[src/rtl/sin_cos_osc.sv]
// sin_cos_osc: restartable quadrature oscillator using the
// modified coupled-form (Minsky) recurrence, one sample per clock.
module sin_cos_osc #(
    parameter int WIDTH = 16,
    parameter int N_MAX = 8,
    parameter int CNT_W = 16
) (
    input  logic                           clk,
    input  logic                           reset,
    input  logic                           start,
    input  logic                           stop,
    input  logic [$clog2(N_MAX+1)-1:0]     shift,
    input  logic [WIDTH-1:0]               amp,
    output logic                           busy,
    output logic                           valid,
    output logic signed [WIDTH-1:0]        sin,
    output logic signed [WIDTH-1:0]        cos,
    output logic                           period_done,
    output logic [CNT_W-1:0]               period_count
);

    function automatic int p_of(input int s);
        return ((1 << s) * 628) / 100 + 1;
    endfunction

    localparam int SW    = $clog2(N_MAX + 1);
    localparam int P_MAX = p_of(N_MAX);
    localparam int IDX_W = $clog2(P_MAX);
    localparam logic [WIDTH-1:0] ACAP = WIDTH'(1) << (WIDTH - 2);
    localparam logic [SW-1:0]    SMAX = SW'(N_MAX);

    typedef enum logic {S_IDLE, S_RUN} state_t;

    state_t                   r_state;
    state_t                   w_next;
    logic [SW-1:0]            r_s;
    logic [WIDTH-1:0]         r_a;
    logic [IDX_W-1:0]         r_idx;
    logic signed [WIDTH-1:0]  r_sin;
    logic signed [WIDTH-1:0]  r_cos;
    logic                     r_pend;
    logic                     r_done;
    logic [CNT_W-1:0]         r_cnt;

    logic [IDX_W-1:0]         w_plast_tab [N_MAX+1];
    logic [IDX_W-1:0]         w_plast;
    logic [IDX_W-1:0]         w_idx_inc;
    logic                     w_last;
    logic [SW-1:0]            w_s_clamp;
    logic [WIDTH-1:0]         w_a_clamp;
    logic signed [WIDTH-1:0]  w_cos_n;
    logic signed [WIDTH-1:0]  w_sin_n;

    // Last sample index per step shift, built at elaboration.
    for (genvar g = 0; g <= N_MAX; g++) begin : g_ptab
        assign w_plast_tab[g] = IDX_W'(p_of(g) - 1);
    end

    assign w_plast   = w_plast_tab[r_s];
    assign w_idx_inc = r_idx + 1'b1;
    assign w_last    = (r_state == S_RUN) && (r_idx == w_plast);
    assign w_s_clamp = (shift > SMAX) ? SMAX : shift;
    assign w_a_clamp = (amp > ACAP) ? ACAP : amp;

    // The sine update uses the freshly updated cosine (Minsky form).
    assign w_cos_n = r_cos - (r_sin >>> r_s);
    assign w_sin_n = r_sin + (w_cos_n >>> r_s);

    // State register.
    always_ff @(posedge clk) begin
        if (reset) r_state <= S_IDLE;
        else       r_state <= w_next;
    end

    // Next state: leave RUN only at a period boundary.
    always_comb begin
        w_next = r_state;
        case (r_state)
            S_IDLE:  if (start) w_next = S_RUN;
            S_RUN:   if (w_last && (r_pend || stop)) w_next = S_IDLE;
            default: w_next = S_IDLE;
        endcase
    end

    // Datapath: load on start, step recurrence, reload per period.
    always_ff @(posedge clk) begin
        if (reset) begin
            r_s    <= '0;
            r_a    <= '0;
            r_idx  <= '0;
            r_sin  <= '0;
            r_cos  <= '0;
            r_pend <= 1'b0;
            r_done <= 1'b0;
            r_cnt  <= '0;
        end else if (r_state == S_IDLE) begin
            if (start) begin
                r_s    <= w_s_clamp;
                r_a    <= w_a_clamp;
                r_idx  <= '0;
                r_sin  <= '0;
                r_cos  <= $signed(w_a_clamp);
                r_pend <= stop;
                r_done <= 1'b0;
                r_cnt  <= '0;
            end
        end else begin
            if (stop) r_pend <= 1'b1;
            if (w_last) begin
                r_cnt  <= r_cnt + 1'b1;
                r_idx  <= '0;
                r_done <= 1'b0;
                r_sin  <= '0;
                if (r_pend || stop) begin
                    r_cos  <= '0;
                    r_pend <= 1'b0;
                end else begin
                    r_cos  <= $signed(r_a);
                end
            end else begin
                r_sin  <= w_sin_n;
                r_cos  <= w_cos_n;
                r_idx  <= w_idx_inc;
                r_done <= (w_idx_inc == w_plast);
            end
        end
    end

    assign busy         = (r_state == S_RUN);
    assign valid        = busy;
    assign sin          = r_sin;
    assign cos          = r_cos;
    assign period_done  = r_done;
    assign period_count = r_cnt;

endmodule

[config.mk]
export PLATFORM = asap7
export DESIGN_NAME = sin_cos_osc
export DESIGN_NICKNAME = d
export VERILOG_FILES = /design/src/rtl/sin_cos_osc.sv
export SDC_FILE = /design/constraint.sdc
export NUM_CORES = 1
export LEC_CHECK = 0
export ABC_AREA = 1
export BUFFER_PORTS_ARGS = -buffer_cell BUFx2_ASAP7_75t_R
export CAP_MARGIN = 10
export CORE_ASPECT_RATIO = 0.5
export CORE_MARGIN = 1
export CORE_UTILIZATION = 32
export CORNER = TC
export CTS_CLUSTER_SIZE = 24
export DETAILED_ROUTE_END_ITERATION = 16
export SETUP_SLACK_MARGIN = 15.0
export SLEW_MARGIN = 10
export SYNTH_ARGS = -nofsm -noshare
export SYNTH_HDL_FRONTEND = slang
export SYNTH_SLANG_ARGS = --single-unit
[constraint.sdc]
# times in ps, capacitances in fF
create_clock -name clk -period 930 [get_ports clk]
set_clock_uncertainty 5 [all_clocks]
set_input_delay 93 -clock clk [delete_from_list [all_inputs] [get_ports clk]]
set_output_delay 93 -clock clk [all_outputs]
set_load 10 [all_outputs]
# Word level (Yosys, flattened, before mapping)
# Memories as Yosys holds them, arrays and structs flattened.
# Index checks and enable logic that the tools add are counted.
[classes]
n_mul = 0
shift = 2
mux = 27
div_mod_pow = 0
n_addsub = 4
n_reduce_logical = 6
n_eq_ne = 3
bitwise_logic = 2
n_lt_le_gt_ge = 3
[op_table]
columns = ["operator", "n"]
rows = [
  ["$mux W16", 10],
  ["$mux W11", 5],
  ["$sshr A16 B4 Y16", 2],
  ["$eq A11 B11 Y1", 2],
  ["$add A16 B1 Y16 const B", 1],
  ["$add A16 B16 Y16", 1],
  ["$gt A16 B15 Y1 const B", 1],
  ["$sub A16 B16 Y16", 1],
  ["$add A11 B1 Y11 const B", 1],
  ["$mux W1", 10],
  ["$ge A5 B5 Y1 const B", 1],
  ["$not A4 Y5", 1],
  ["$gt A4 B4 Y1 const B", 1],
  ["$mux W4", 1],
  ["$reduce_and A2 Y1", 2],
  ["$logic_and A1 B1 Y1", 2],
  ["$ne A2 B1 Y1 const B", 1],
  ["$pmux W1 S2", 1],
  ["$reduce_bool A2 Y1", 1],
  ["$logic_or A1 B1 Y1", 1],
  ["$not A1 Y1", 1],
]
[totals]
input_bits = 24
output_inout_bits = 51
latchBits = 0
mem_bits_ro = 176
mem_bits_rw = 0
regBits = 82
n_memories = 1
[mem_list]
columns = ["memory", "words", "width", "rd", "rd_ports_with_merged_regs", "wr", "line", "source"]
rows = [
  ["(name not given)", 16, 11, 1, 0, 0, "59", "assign w_plast = w_plast_tab[r_s];"],
]

# Depth between registers and ports, before layout
# Gate-level depths: netlist of the first run.
[logic_depth]
depth_word = 9
ltp_mapped = 32
mapped_depth_nobuf = 30

# Worst setup path before layout of the first run
# OpenSTA, ideal clock, no wires.
[synth_path]
path_type = "flip-flop to flip-flop"
from = "register r_sin[2] (netlist: sin[2])"
to = "register r_sin[14] (netlist: sin[14])"
path_stages_with_launch = 28
arrival_ps = 658.4
period_less_slack_ps = 684.8
t_required_ps = 903.5
slack_ps = 245.2
path_buffers = 0
setup_time_ps = 21.5
cell_sequence = "DFFHQNx1 INVx1 AOI22x1 NAND2x1 AOI21x1 NAND2x1 FAx1 INVx1 AOI21x1 AOI21x1 NOR2x1 NAND2x2 INVx1 OAI21x1 AOI21x1 OAI21x1 AOI21x1 OAI21x1 INVx2 OAI21x1 INVx1 AOI21x1 OAI21x1 AOI21x1 OAI21x1 AOI21x1 NAND2x1 AOI21x1"
[synth_between]
elab_chain_cells = 6
[synth_rtl]
columns = ["item", "line", "source"]
rows = [
  ["start, declared", "39", "logic signed [WIDTH-1:0] r_sin;"],
  ["start signal, assigned", "121", "r_sin <= w_sin_n;"],
  ["$sshr A16 B4 Y16", "66", "assign w_cos_n = r_cos - (r_sin >>> r_s);"],
  ["$sub A16 B16 Y16", "66", ""],
  ["$sshr A16 B4 Y16", "67", "assign w_sin_n = r_sin + (w_cos_n >>> r_s);"],
  ["$add A16 B16 Y16 *", "67", ""],
  ["$mux W16 *", "109", "if (w_last) begin"],
  ["$mux W16 *", "96", "end else if (r_state == S_IDLE) begin"],
]
# Mark *: on every way between the ends. The rest lies on a longest branch, timed or not.
# A chain may end at the register's enable or synchronous reset.

# Worst setup path after layout of the first run
[layout_path]
from = "register r_s[1]"
to = "register r_sin[8] (netlist: sin[8])"
[layout_between]
elab_chain_cells = 8
word_cells_on_any_way = 12
cone_classes = "add/sub: 2; eq/ne: 1; shift: 2; mux: 4; bitwise: 1; reduce/logical: 1; memory: 1"
[layout_rtl]
columns = ["item", "line", "source"]
rows = [
  ["start, declared", "36", "logic [SW-1:0] r_s;"],
  ["start signal, assigned", "98", "r_s <= w_s_clamp;"],
  ["parallel branches: the longest is 6 deep, another holds $sub A16 B16 Y16", "--", ""],
  ["$mux W16 *", "109", ""],
  ["$mux W16 *", "96", ""],
]
# Mark *: on every way between the ends. The select of a mux whose other input is x is not followed.

==> impl_metrics.ini, run 1 <==
[sta]
worstMarginPinSlew_ps = 216.1
finalSetupViolations = 0
fin_hold_ws_ps = 53.12
rsz0062_at_grt = no
hold_viol = 0
min_period_ps = 837.6
fmax_mhz = 1194
tns_ps = 0
fin_crit_sh_pct = 90.07
slew_headroom_pct = 32.47
drv_slew = 0

[routing]
drtIter0Drc = 169
route.detailed.drc = 0
wire_per_inst_um = 2.593
wl_m2_um = 1691
dr.pass1.iters = 4
totalWireLength_um = 3999
vias_per_cell = 7.800
m4_length_um = 300
ant_nets = 0
dr_total_vias = 12030
route.m3.wl_um = 1924

[cells_and_area]
final_common_cell = INVx1
fillerInstances = 2307
multiInputGateArea_sq_um = 112.6
register_area_sq_um = 23.66
layout-drive-gt1-share_pct = 19.77
area_growth_pct = 4.620
fin_nets = 1421
layout_common_cells = 193 x INVx1, 190 x AOI21x1, 187 x OAI21x1, 169 x NAND2x1, 97 x NOR2x1
diodes = 0

[clock_tree]
cts_made_buffers = 9
root_buffer = BUFx8
cts_tree = built
ctsHoldBuffers = 0
cts.path.max_buffers = 2
htree_levels = 3
insertion_delay_ps = 59
post-cts-setup-buffer-count = 0
clk_pin_slew_worst_paths_ps = 20
cts.repair.resized = 0
clkSinkCount = 81

[floorplan]
ioPinCount = 75
start_util_pct = 32.78
die_w_um = 32.93
dieArea_sq_um = 575.1
rows = 56
core-area_sq_um = 467.0
die_y_um = 17.47

[min_path]
min_from = shift[0]
min_to = r_s[0]$_SDFFE_PP0P_
hp-class = input port to flip-flop
worstHoldPathCells = 2

[synth]
synth-seq-cells = 81
synth_area_leaders = DFFHQNx1 15%, AOI21x1 14%, OAI21x1 14%, NAND2x1 9.7%, NOR2x1 5.5%
ys_warn_count = 1
ys_seq_area_share_pct = 15.43
synthFlopType = DFFHQNx1
synthCells = 1369
synth_top_area_share_pct = 15.43
synth_cell_types = 45
avgSynthCellArea_sq_um = 0.1118
synthArstFlopShare_pct = 0
syn_area_sq_um = 153.1
yosys.area.top_type = DFFHQNx1
synth_nets = 1394

[power_and_ir_drop]
cellPowerDensity_nw_per_um2 = 5852
irDropWorstVdd_mv = 1.649
leakage_nw = 135.6
power.total_mw = 0.9371

[global_route]
grt_max_degree = 43
grt.total_usage_pct = 8.424
grt_pass1_vias = 10600
grt_overflow = 0
grt_pass1_wl_um = 6010

[critical_path]
reg2reg_to = sin[8]$_SDFFE_PP0P_
r2r_start = r_s[1]$_SDFFE_PP0P_
r2r_slack_ps = 92
r2r_cells = 26
arrival_ps = 877
slowest_stage = DFFHQNx2
cp_max_fo = 23
startpoint_type = flip-flop
cpPeakStageDelay_ps = 101
cp_data_required_time_ps = 969
crit_type = flip-flop to flip-flop
endpoint_kind = flip-flop

[run]
cap_violations = 0

[status]
outcome = complete, no violations

[placed_design]
finalWeightedCongestion = 0.5966
place_hpwl_um = 3256
io_buffers = 74
-- stage by stage --
step	std cells	setup WS, ps	utilization, %	instance area, sq um
finish	1542	92.37	34.29	160.1
CTS	1542	104.4	34.29	160.1
global route	1542	60.04	34.29	160.1
global placement	1526	108.0	33.64	157.1
floorplan	1369	245.2	-	153.1
detailed placement	1526	107.1	33.64	157.1
-- where the power goes --
part / switching [mW] / internal (mW)
clock: 0.0487 / 0.0482
combinational: 0.475 / 0.224
sequential: 0.0219 / 0.119
total: 0.546 / 0.391
-- worst max-delay path by stage --
stage / from / to / cells past startpoint
final: r_s[1]$_SDFFE_PP0P_ / sin[8]$_SDFFE_PP0P_ / 26
after global routing: r_s[1]$_SDFFE_PP0P_ / sin[14]$_SDFFE_PP0P_ / 28
after CTS: r_s[1]$_SDFFE_PP0P_ / sin[14]$_SDFFE_PP0P_ / 28
after detailed placement: r_s[1]$_SDFFE_PP0P_ / sin[14]$_SDFFE_PP0P_ / 28
after global placement: r_s[1]$_SDFFE_PP0P_ / sin[7]$_SDFFE_PP0P_ / 24
after floorplan: sin[2]$_SDFFE_PP0P_ / sin[14]$_SDFFE_PP0P_ / 27
-- final cells by class --
cell class	instances	area share [%]
multi-input combinational	1000	70.30
timing repair buffer	88	4.243
sequential	81	14.78
inverter	216	6.200
clock inverter	6	0.6555
tap	141	2.567
clock buffer	10	1.256
-- worst max-delay path, delay by kind of cell (launching register included) --
kind	cells	cell delay [ps]
AND/OR/NAND/NOR	11	284
AO/OA/AOI/OAI	12	278
buffers and inverters	3	126
flip-flops	1	101
-- cells by family (layout without fill, tap and decap cells) --
group | after synthesis | after routing | synth area share [%]
adders and majority gates | 2 | 2 | 0.2191
DFF | 81 | 81 | 15.43
AOI/OAI and AO/OA | 526 | 526 | 40.04
xor gates and xnor gates | 38 | 38 | 3.991
buffers and inverters | 288 | 320 | 11.02
and+or+nand+nor | 434 | 434 | 29.30
-- state kept, by name, indices dropped and copies added, names as in the netlist --
name / flops
cos: 16
r_a: 15
r_s: 4
r_pend: 1
period_count: 16
sin: 16
period_done: 1
r_idx: 11
busy: 1
-- synth_stat cells (2+ instances only) --
cell and instances:
AO22x1 3, NOR2x1 97, XNOR2x2 5, AND4x1 4, OR4x1 2, OR3x1 15, BUFx6f 6, OR2x2 3
BUFx3 16, INVx3 2, AOI21x1 190, DFFHQNx1 81, AND3x1 23, NOR3x1 9, NAND3x1 45, AO21x1 49
AOI221x1 12, INVx5 2, AND5x1 4, AO32x1 22, OAI21x1 187, AOI22x1 3, BUFx2 40, NAND3x2 3
AO221x1 2, BUFx5 5, NAND2x2 12, BUFx12f 4, OAI22x1 7, OA21x2 21, AOI211x1 4, OA211x2 26
XOR2x2 32, NAND2x1 169, NOR2x2 19, INVx1 193, OR5x1 4, AND2x2 24, INVx2 18
-- per-layer routing --
layer / track usage [%] / vias to the layer above / share of wire [%]
M1: - / 4642 / -
M2: 20.63 / 6764 / 42
M3: 16.71 / 533 / 48
M4: 2.009 / 89 / 7.5
M5: 1.458 / 0 / 2.1
M6: 0 / 0 / 0
M7: 0 / - / 0
No activity file was read; power rests on OpenSTA's default activity.
==> run 2: changes to the inputs <==
--- a/config.mk
+++ b/config.mk
@@ -8,12 +8,15 @@
 export ABC_AREA = 1
 export BUFFER_PORTS_ARGS = -buffer_cell BUFx2_ASAP7_75t_R
 export CAP_MARGIN = 10
+export CELL_PAD_IN_SITES_DETAIL_PLACEMENT = 0
+export CELL_PAD_IN_SITES_GLOBAL_PLACEMENT = 1
 export CORE_ASPECT_RATIO = 0.5
 export CORE_MARGIN = 1
 export CORE_UTILIZATION = 32
 export CORNER = TC
 export CTS_CLUSTER_SIZE = 24
 export DETAILED_ROUTE_END_ITERATION = 16
+export PLACE_DENSITY_LB_ADDON = 0.1
 export SETUP_SLACK_MARGIN = 15.0
 export SLEW_MARGIN = 10
 export SYNTH_ARGS = -nofsm -noshare
==> run 2 against run 1 <==
  * Count of clock-buffer cells in the layout increased by 1
  * Clock power increased by 1%
  * Wire length increased by 15%
  * Die area unchanged
  * Critical path type unchanged
  * Highest routed layer is now M6
==> impl_metrics.ini, run 2 (synthesis gave the netlist of run 1 again) <==
[min_path]
hp-class = input port to flip-flop
min_from = shift[1]

[clock_tree]
htree_levels = 3
cts_tree = built
clk_pin_slew_worst_paths_ps = 20
post-cts-setup-buffer-count = 0
insertion_delay_ps = 60
cts.path.max_buffers = 2
cts.repair.resized = 0
root_buffer = BUFx8
cts_made_buffers = 9
clkSinkCount = 81
ctsHoldBuffers = 0

[critical_path]
startpoint = r_s[1]$_SDFFE_PP0P_
cp_top_family = compound AO/OA/AOI/OAI gates
arrival_ps = 865
slowest_stage = DFFHQNx2
startpoint_type = flip-flop
r2r_start = r_s[1]$_SDFFE_PP0P_
cp_common_cell = AOI21x1
crit_type = flip-flop to flip-flop
path_buf_inv = 5
endpoint_kind = flip-flop
cp_data_required_time_ps = 967
cp_max_fo = 41
cpPeakStageDelay_ps = 65

[routing]
drtIter0Drc = 208
dr_total_vias = 12340
dr.pass1.iters = 4
wire_per_inst_um = 2.965
vias_per_cell = 7.979
ant_nets = 0
route.detailed.drc = 0
totalWireLength_um = 4584

[cells_and_area]
area_growth_pct = 4.915
diodes = 0
final_common_cell = INVx1
layout-drive-gt1-share_pct = 20.00
fin_nets = 1425
final_area_sq_um = 160.6
layout_common_cells = 193 x INVx1, 190 x AOI21x1, 187 x OAI21x1, 169 x NAND2x1, 97 x NOR2x1

[power_and_ir_drop]
irDropWorstVdd_mv = 1.273
leakage_nw = 136.4
cellPowerDensity_nw_per_um2 = 5936

[floorplan]
core-area_sq_um = 467.0
rows = 56
start_util_pct = 32.78
dieArea_sq_um = 575.1
ioPinCount = 75
die_y_um = 17.47
die_w_um = 32.93

[global_route]
grt_pass1_wl_um = 6687
grt_pass1_vias = 10820
grt_max_degree = 42
grt.total_usage_pct = 9.590
grt_overflow = 0

[sta]
finalSetupViolations = 0
fmax_mhz = 1209
rsz0062_at_grt = no
worstMarginPinSlew_ps = 212.1
min_period_ps = 827.1
slew_headroom_pct = 33.72
tns_ps = 0
drv_slew = 0
hold_viol = 0
fin_crit_sh_pct = 88.93

[run]
cap_violations = 0

[status]
outcome = complete, no violations

[placed_design]
finalWeightedCongestion = 0.6097
io_buffers = 74
dpl_cell_area_sq_um = 157.4
place_hpwl_um = 3766
[run 2: worst paths after layout]
kind / endpoint / slack, ps / cells past startpoint
max: sin[11]$_SDFFE_PP0P_ / 103 / 28
max reg2reg: sin[11]$_SDFFE_PP0P_ / 103 / 28
min reg2reg: r_a[11]$_SDFFE_PP0P_ / 59 / 2
min: r_s[1]$_SDFFE_PP0P_ / 53 / 2
[run 2: worst reg2reg max path, delay by kind of cell, from the launching register on]
kind | cells | stage delay [ps]
AOI/OAI and AO/OA | 13 | 297
and+or+nand+nor | 9 | 277
buffers and inverters | 5 | 129
DFF | 1 | 65
adders and majority gates | 1 | 38
[run 2: through the flow]
step | hold slack [ps] | worst slack, ps | total power [mW] | util, % | instances
6_report | 52.59 | 102.9 | 0.9533 | 34.39 | 1546
2_1_floorplan | 55.70 | 245.2 | 0.7605 | - | 1369
5_1_grt | 47.58 | 57.37 | 0.9924 | 34.39 | 1546
3_5_place_dp | 58.20 | 120.6 | 0.8572 | 33.71 | 1530
4_1_cts | 48.86 | 116.9 | 0.9549 | 34.39 | 1546
3_3_place_gp | 57.94 | 126.3 | 0.8585 | 33.71 | 1530
[run 2: metal layers]
layer,share of wire [%],track usage (%),wire length (um),vias to the layer above
M7,0,0,0,-
M6,0.022,0,1,0
M5,1.1,0.9104,51,2
M4,6.7,2.136,308,71
M3,44,17.16,2007,608
M2,48,26.42,2215,7004
M1,-,-,-,4650
[run 2: power breakdown]
group	switching, mW	internal (mW)
Sequential	0.0215	0.119
Combinational	0.491	0.224
Clock	0.0482	0.0499
Total	0.560	0.393
[run 2: cell type report]
cell class / instances / area, sq um
Sequential cell: 81 / 23.66
Clock inverter: 5 / 1.035
Multi-Input combinational cell: 1000 / 112.6
Tap cell: 141 / 4.112
Timing Repair Buffer: 92 / 7.144
Fill cell: 2375 / 306.4
Inverter: 216 / 9.929
Clock buffer: 11 / 2.129
==> run 3: changes to the inputs <==
--- a/config.mk
+++ b/config.mk
@@ -5,7 +5,6 @@
 export SDC_FILE = /design/constraint.sdc
 export NUM_CORES = 1
 export LEC_CHECK = 0
-export ABC_AREA = 1
 export BUFFER_PORTS_ARGS = -buffer_cell BUFx2_ASAP7_75t_R
 export CAP_MARGIN = 10
 export CELL_PAD_IN_SITES_DETAIL_PLACEMENT = 0
==> run 3 against run 2 <==
  * Maximum frequency is 7.9% lower
  * Combinational power is 20% higher
  * Die area is 4.7% lower
  * Flip-flop and latch count stayed put
  * Largest power group unchanged
  * Critical path depth is 8 lower
  * Setup slack worse by 71 ps
  * Non-clock buffer count is 11 higher
  * Power is 17% higher
  * Worst hold slack worse by 0.15 ps
  * Sequential share of layout area is 0.59 points higher
==> impl_metrics.ini, run 3 <==
[sta]
fmax_mhz = 1113
drv_slew = 0
finalSetupViolations = 0
fin_crit_sh_pct = 96.61
rsz0062_at_grt = no
slew_headroom_pct = 33.44
min_period_ps = 898.5
worstMarginPinSlew_ps = 213.0
tns_ps = 0
hold_viol = 0

[routing]
vias_per_cell = 9.202
route.detailed.drc = 0
dr.pass1.iters = 4
dr_total_vias = 13090
wire_per_inst_um = 3.690
totalWireLength_um = 5251
ant_nets = 0
drtIter0Drc = 291

[critical_path]
cp_data_required_time_ps = 971
startpoint_type = flip-flop
endpoint_kind = flip-flop
cpPeakStageDelay_ps = 81
slowest_stage = DFFHQNx2
path_cells = BUFx6f, BUFx3, NAND2x1, AOI21x1, OA21x2, AO221x1, NOR2x1, AOI211x1, OR3x1, AO21x1, AND4x1, OR3x1, AND3x1, XNOR2x2, OR4x1, AO211x2, OA211x2, XOR2x2, AND3x1, AO21x2
crit_type = flip-flop to flip-flop
path_buf_inv = 2
cp_max_fo = 13
arrival_ps = 939
cp_top_family = simple AND/OR/NAND/NOR gates

[clock_tree]
ctsHoldBuffers = 0
cts.path.max_buffers = 2
cts_tree = built
clkSinkCount = 81
cts_made_buffers = 9
clk_pin_slew_worst_paths_ps = 21
post-cts-setup-buffer-count = 0
cts.repair.resized = 0
root_buffer = BUFx8
htree_levels = 3
insertion_delay_ps = 59

[run]
cap_violations = 0

[power_and_ir_drop]
cellPowerDensity_nw_per_um2 = 7193
irDropWorstVdd_mv = 1.723
leakage_nw = 138.3

[placed_design]
placed_cells = 1407
finalWeightedCongestion = 0.6328
place_hpwl_um = 4127
io_buffers = 74

[cells_and_area]
fin_nets = 1305
layout_common_cells = 97 x INVx1, 95 x OR3x1, 81 x AO21x1, 78 x DFFHQNx1, 76 x AND2x2
diodes = 0
area_growth_pct = 6.389
layout-drive-gt1-share_pct = 40.00
fin_cells = 1423
final_common_cell = INVx1

[floorplan]
die_y_um = 17.06
rows = 55
ioPinCount = 75
die_w_um = 32.12
dieArea_sq_um = 547.9
start_util_pct = 32.49
core-area_sq_um = 446.7

[global_route]
grt_pass1_vias = 11120
grt.total_usage_pct = 11.22
grt_max_degree = 31
grt_pass1_wl_um = 7258
grt_overflow = 0

[synth]
ys_seq_area_share_pct = 16.27
synth_cell_types = 52
synth-seq-cells = 81
synth_nets = 1272
synth_common_cells = 97 x INVx1, 95 x OR3x1, 81 x AO21x1, 81 x DFFHQNx1, 76 x AND2x2
synth_area_leaders = DFFHQNx1 16%, OR3x1 5.7%, OA211x2 5.5%, AO21x1 4.9%, OA21x2 4.6%
synthFlopType = DFFHQNx1
avgSynthCellArea_sq_um = 0.1164
synthArstFlopShare_pct = 0
syn_area_sq_um = 145.1
synthCells = 1247
synth.most_common_cell = INVx1
yosys.area.top_type = DFFHQNx1
synth_top_area_share_pct = 16.27
ys_warn_count = 1

[min_path]
hp-class = input port to flip-flop

[status]
outcome = complete, no violations
-- run 3: cell families after synthesis --
family,count (synthesis),share of synthesized area (%)
AOI/OAI and AO/OA,426,37.33
xor gates and xnor gates,57,6.329
adders and majority gates,14,1.316
buffers and inverters,186,7.605
DFF,81,16.27
and+or+nand+nor,483,31.14
-- run 3: worst paths after layout --
kind	endpoint	slack, ps	cells after the start	from
worst max-delay path	sin[14]$_SDFFE_PP0P_	32	20	r_s[1]$_SDFFE_PP0P_
worst max register to register	sin[14]$_SDFFE_PP0P_	32	20	r_s[1]$_SDFFE_PP0P_
worst min-delay path	r_a[1]$_SDFFE_PP0P_	52	2	amp[1]
worst min register to register	r_a[14]$_SDFFE_PP0P_	58	1	r_a[14]$_SDFFE_PP0P_
-- run 3: area by class of cell --
type,count,area (sq um)
fill,2262,292.3
sequential,81,23.66
clock buffer,10,2.012
inverter,105,4.709
clock inverter,6,1.298
multi-input combinational,980,110.5
timing repair buffer,103,8.223
tap,138,4.024
-- run 3: worst reg2reg max path, stage by stage, from the launching register on --
cell	delay, ps
DFFHQNx2	81
BUFx6f	35
BUFx3	36
NAND2x1	36
AOI21x1	34
OA21x2	29
AO221x1	45
NOR2x1	32
AOI211x1	42
OR3x1	55
AO21x1	35
AND4x1	76
OR3x1	50
AND3x1	54
XNOR2x2	55
OR4x1	45
AO211x2	25
OA211x2	36
XOR2x2	37
AND3x1	25
AO21x2	17
-- run 3: per-layer routing --
metal / track usage (%) / routed length (um) / vias up / share of wire [%]
M7: 0 / 0 / - / 0
M1: - / - / 4664 / -
M5: 1.482 / 84 / 3 / 1.6
M4: 4.194 / 564 / 89 / 11
M2: 28.60 / 2350 / 7434 / 45
M6: 0 / 0 / 0 / 0
M3: 20.32 / 2250 / 904 / 43
-- run 3: power breakdown --
group	total, mW	internal (mW)	switching, mW
Combinational	0.859	0.369	0.490
Sequential	0.154	0.124	0.0302
Clock	0.0970	0.0483	0.0487
Total	1.11	0.542	0.569
-- run 3: per-stage QoR --
step	cell area, sq um	utilization [%]	setup slack, ps	power (mW)	hold WS (ps)
2_1_floorplan	145.1	-	119.6	0.8797	54.81
3_3_place_gp	151.1	33.83	51.77	1.004	57.23
3_5_place_dp	151.1	33.83	51.09	1.001	58.04
4_1_cts	154.4	34.57	50.12	1.099	48.83
5_1_grt	154.4	34.57	17.29	1.138	48.61
6_report	154.4	34.57	31.52	1.111	52.44
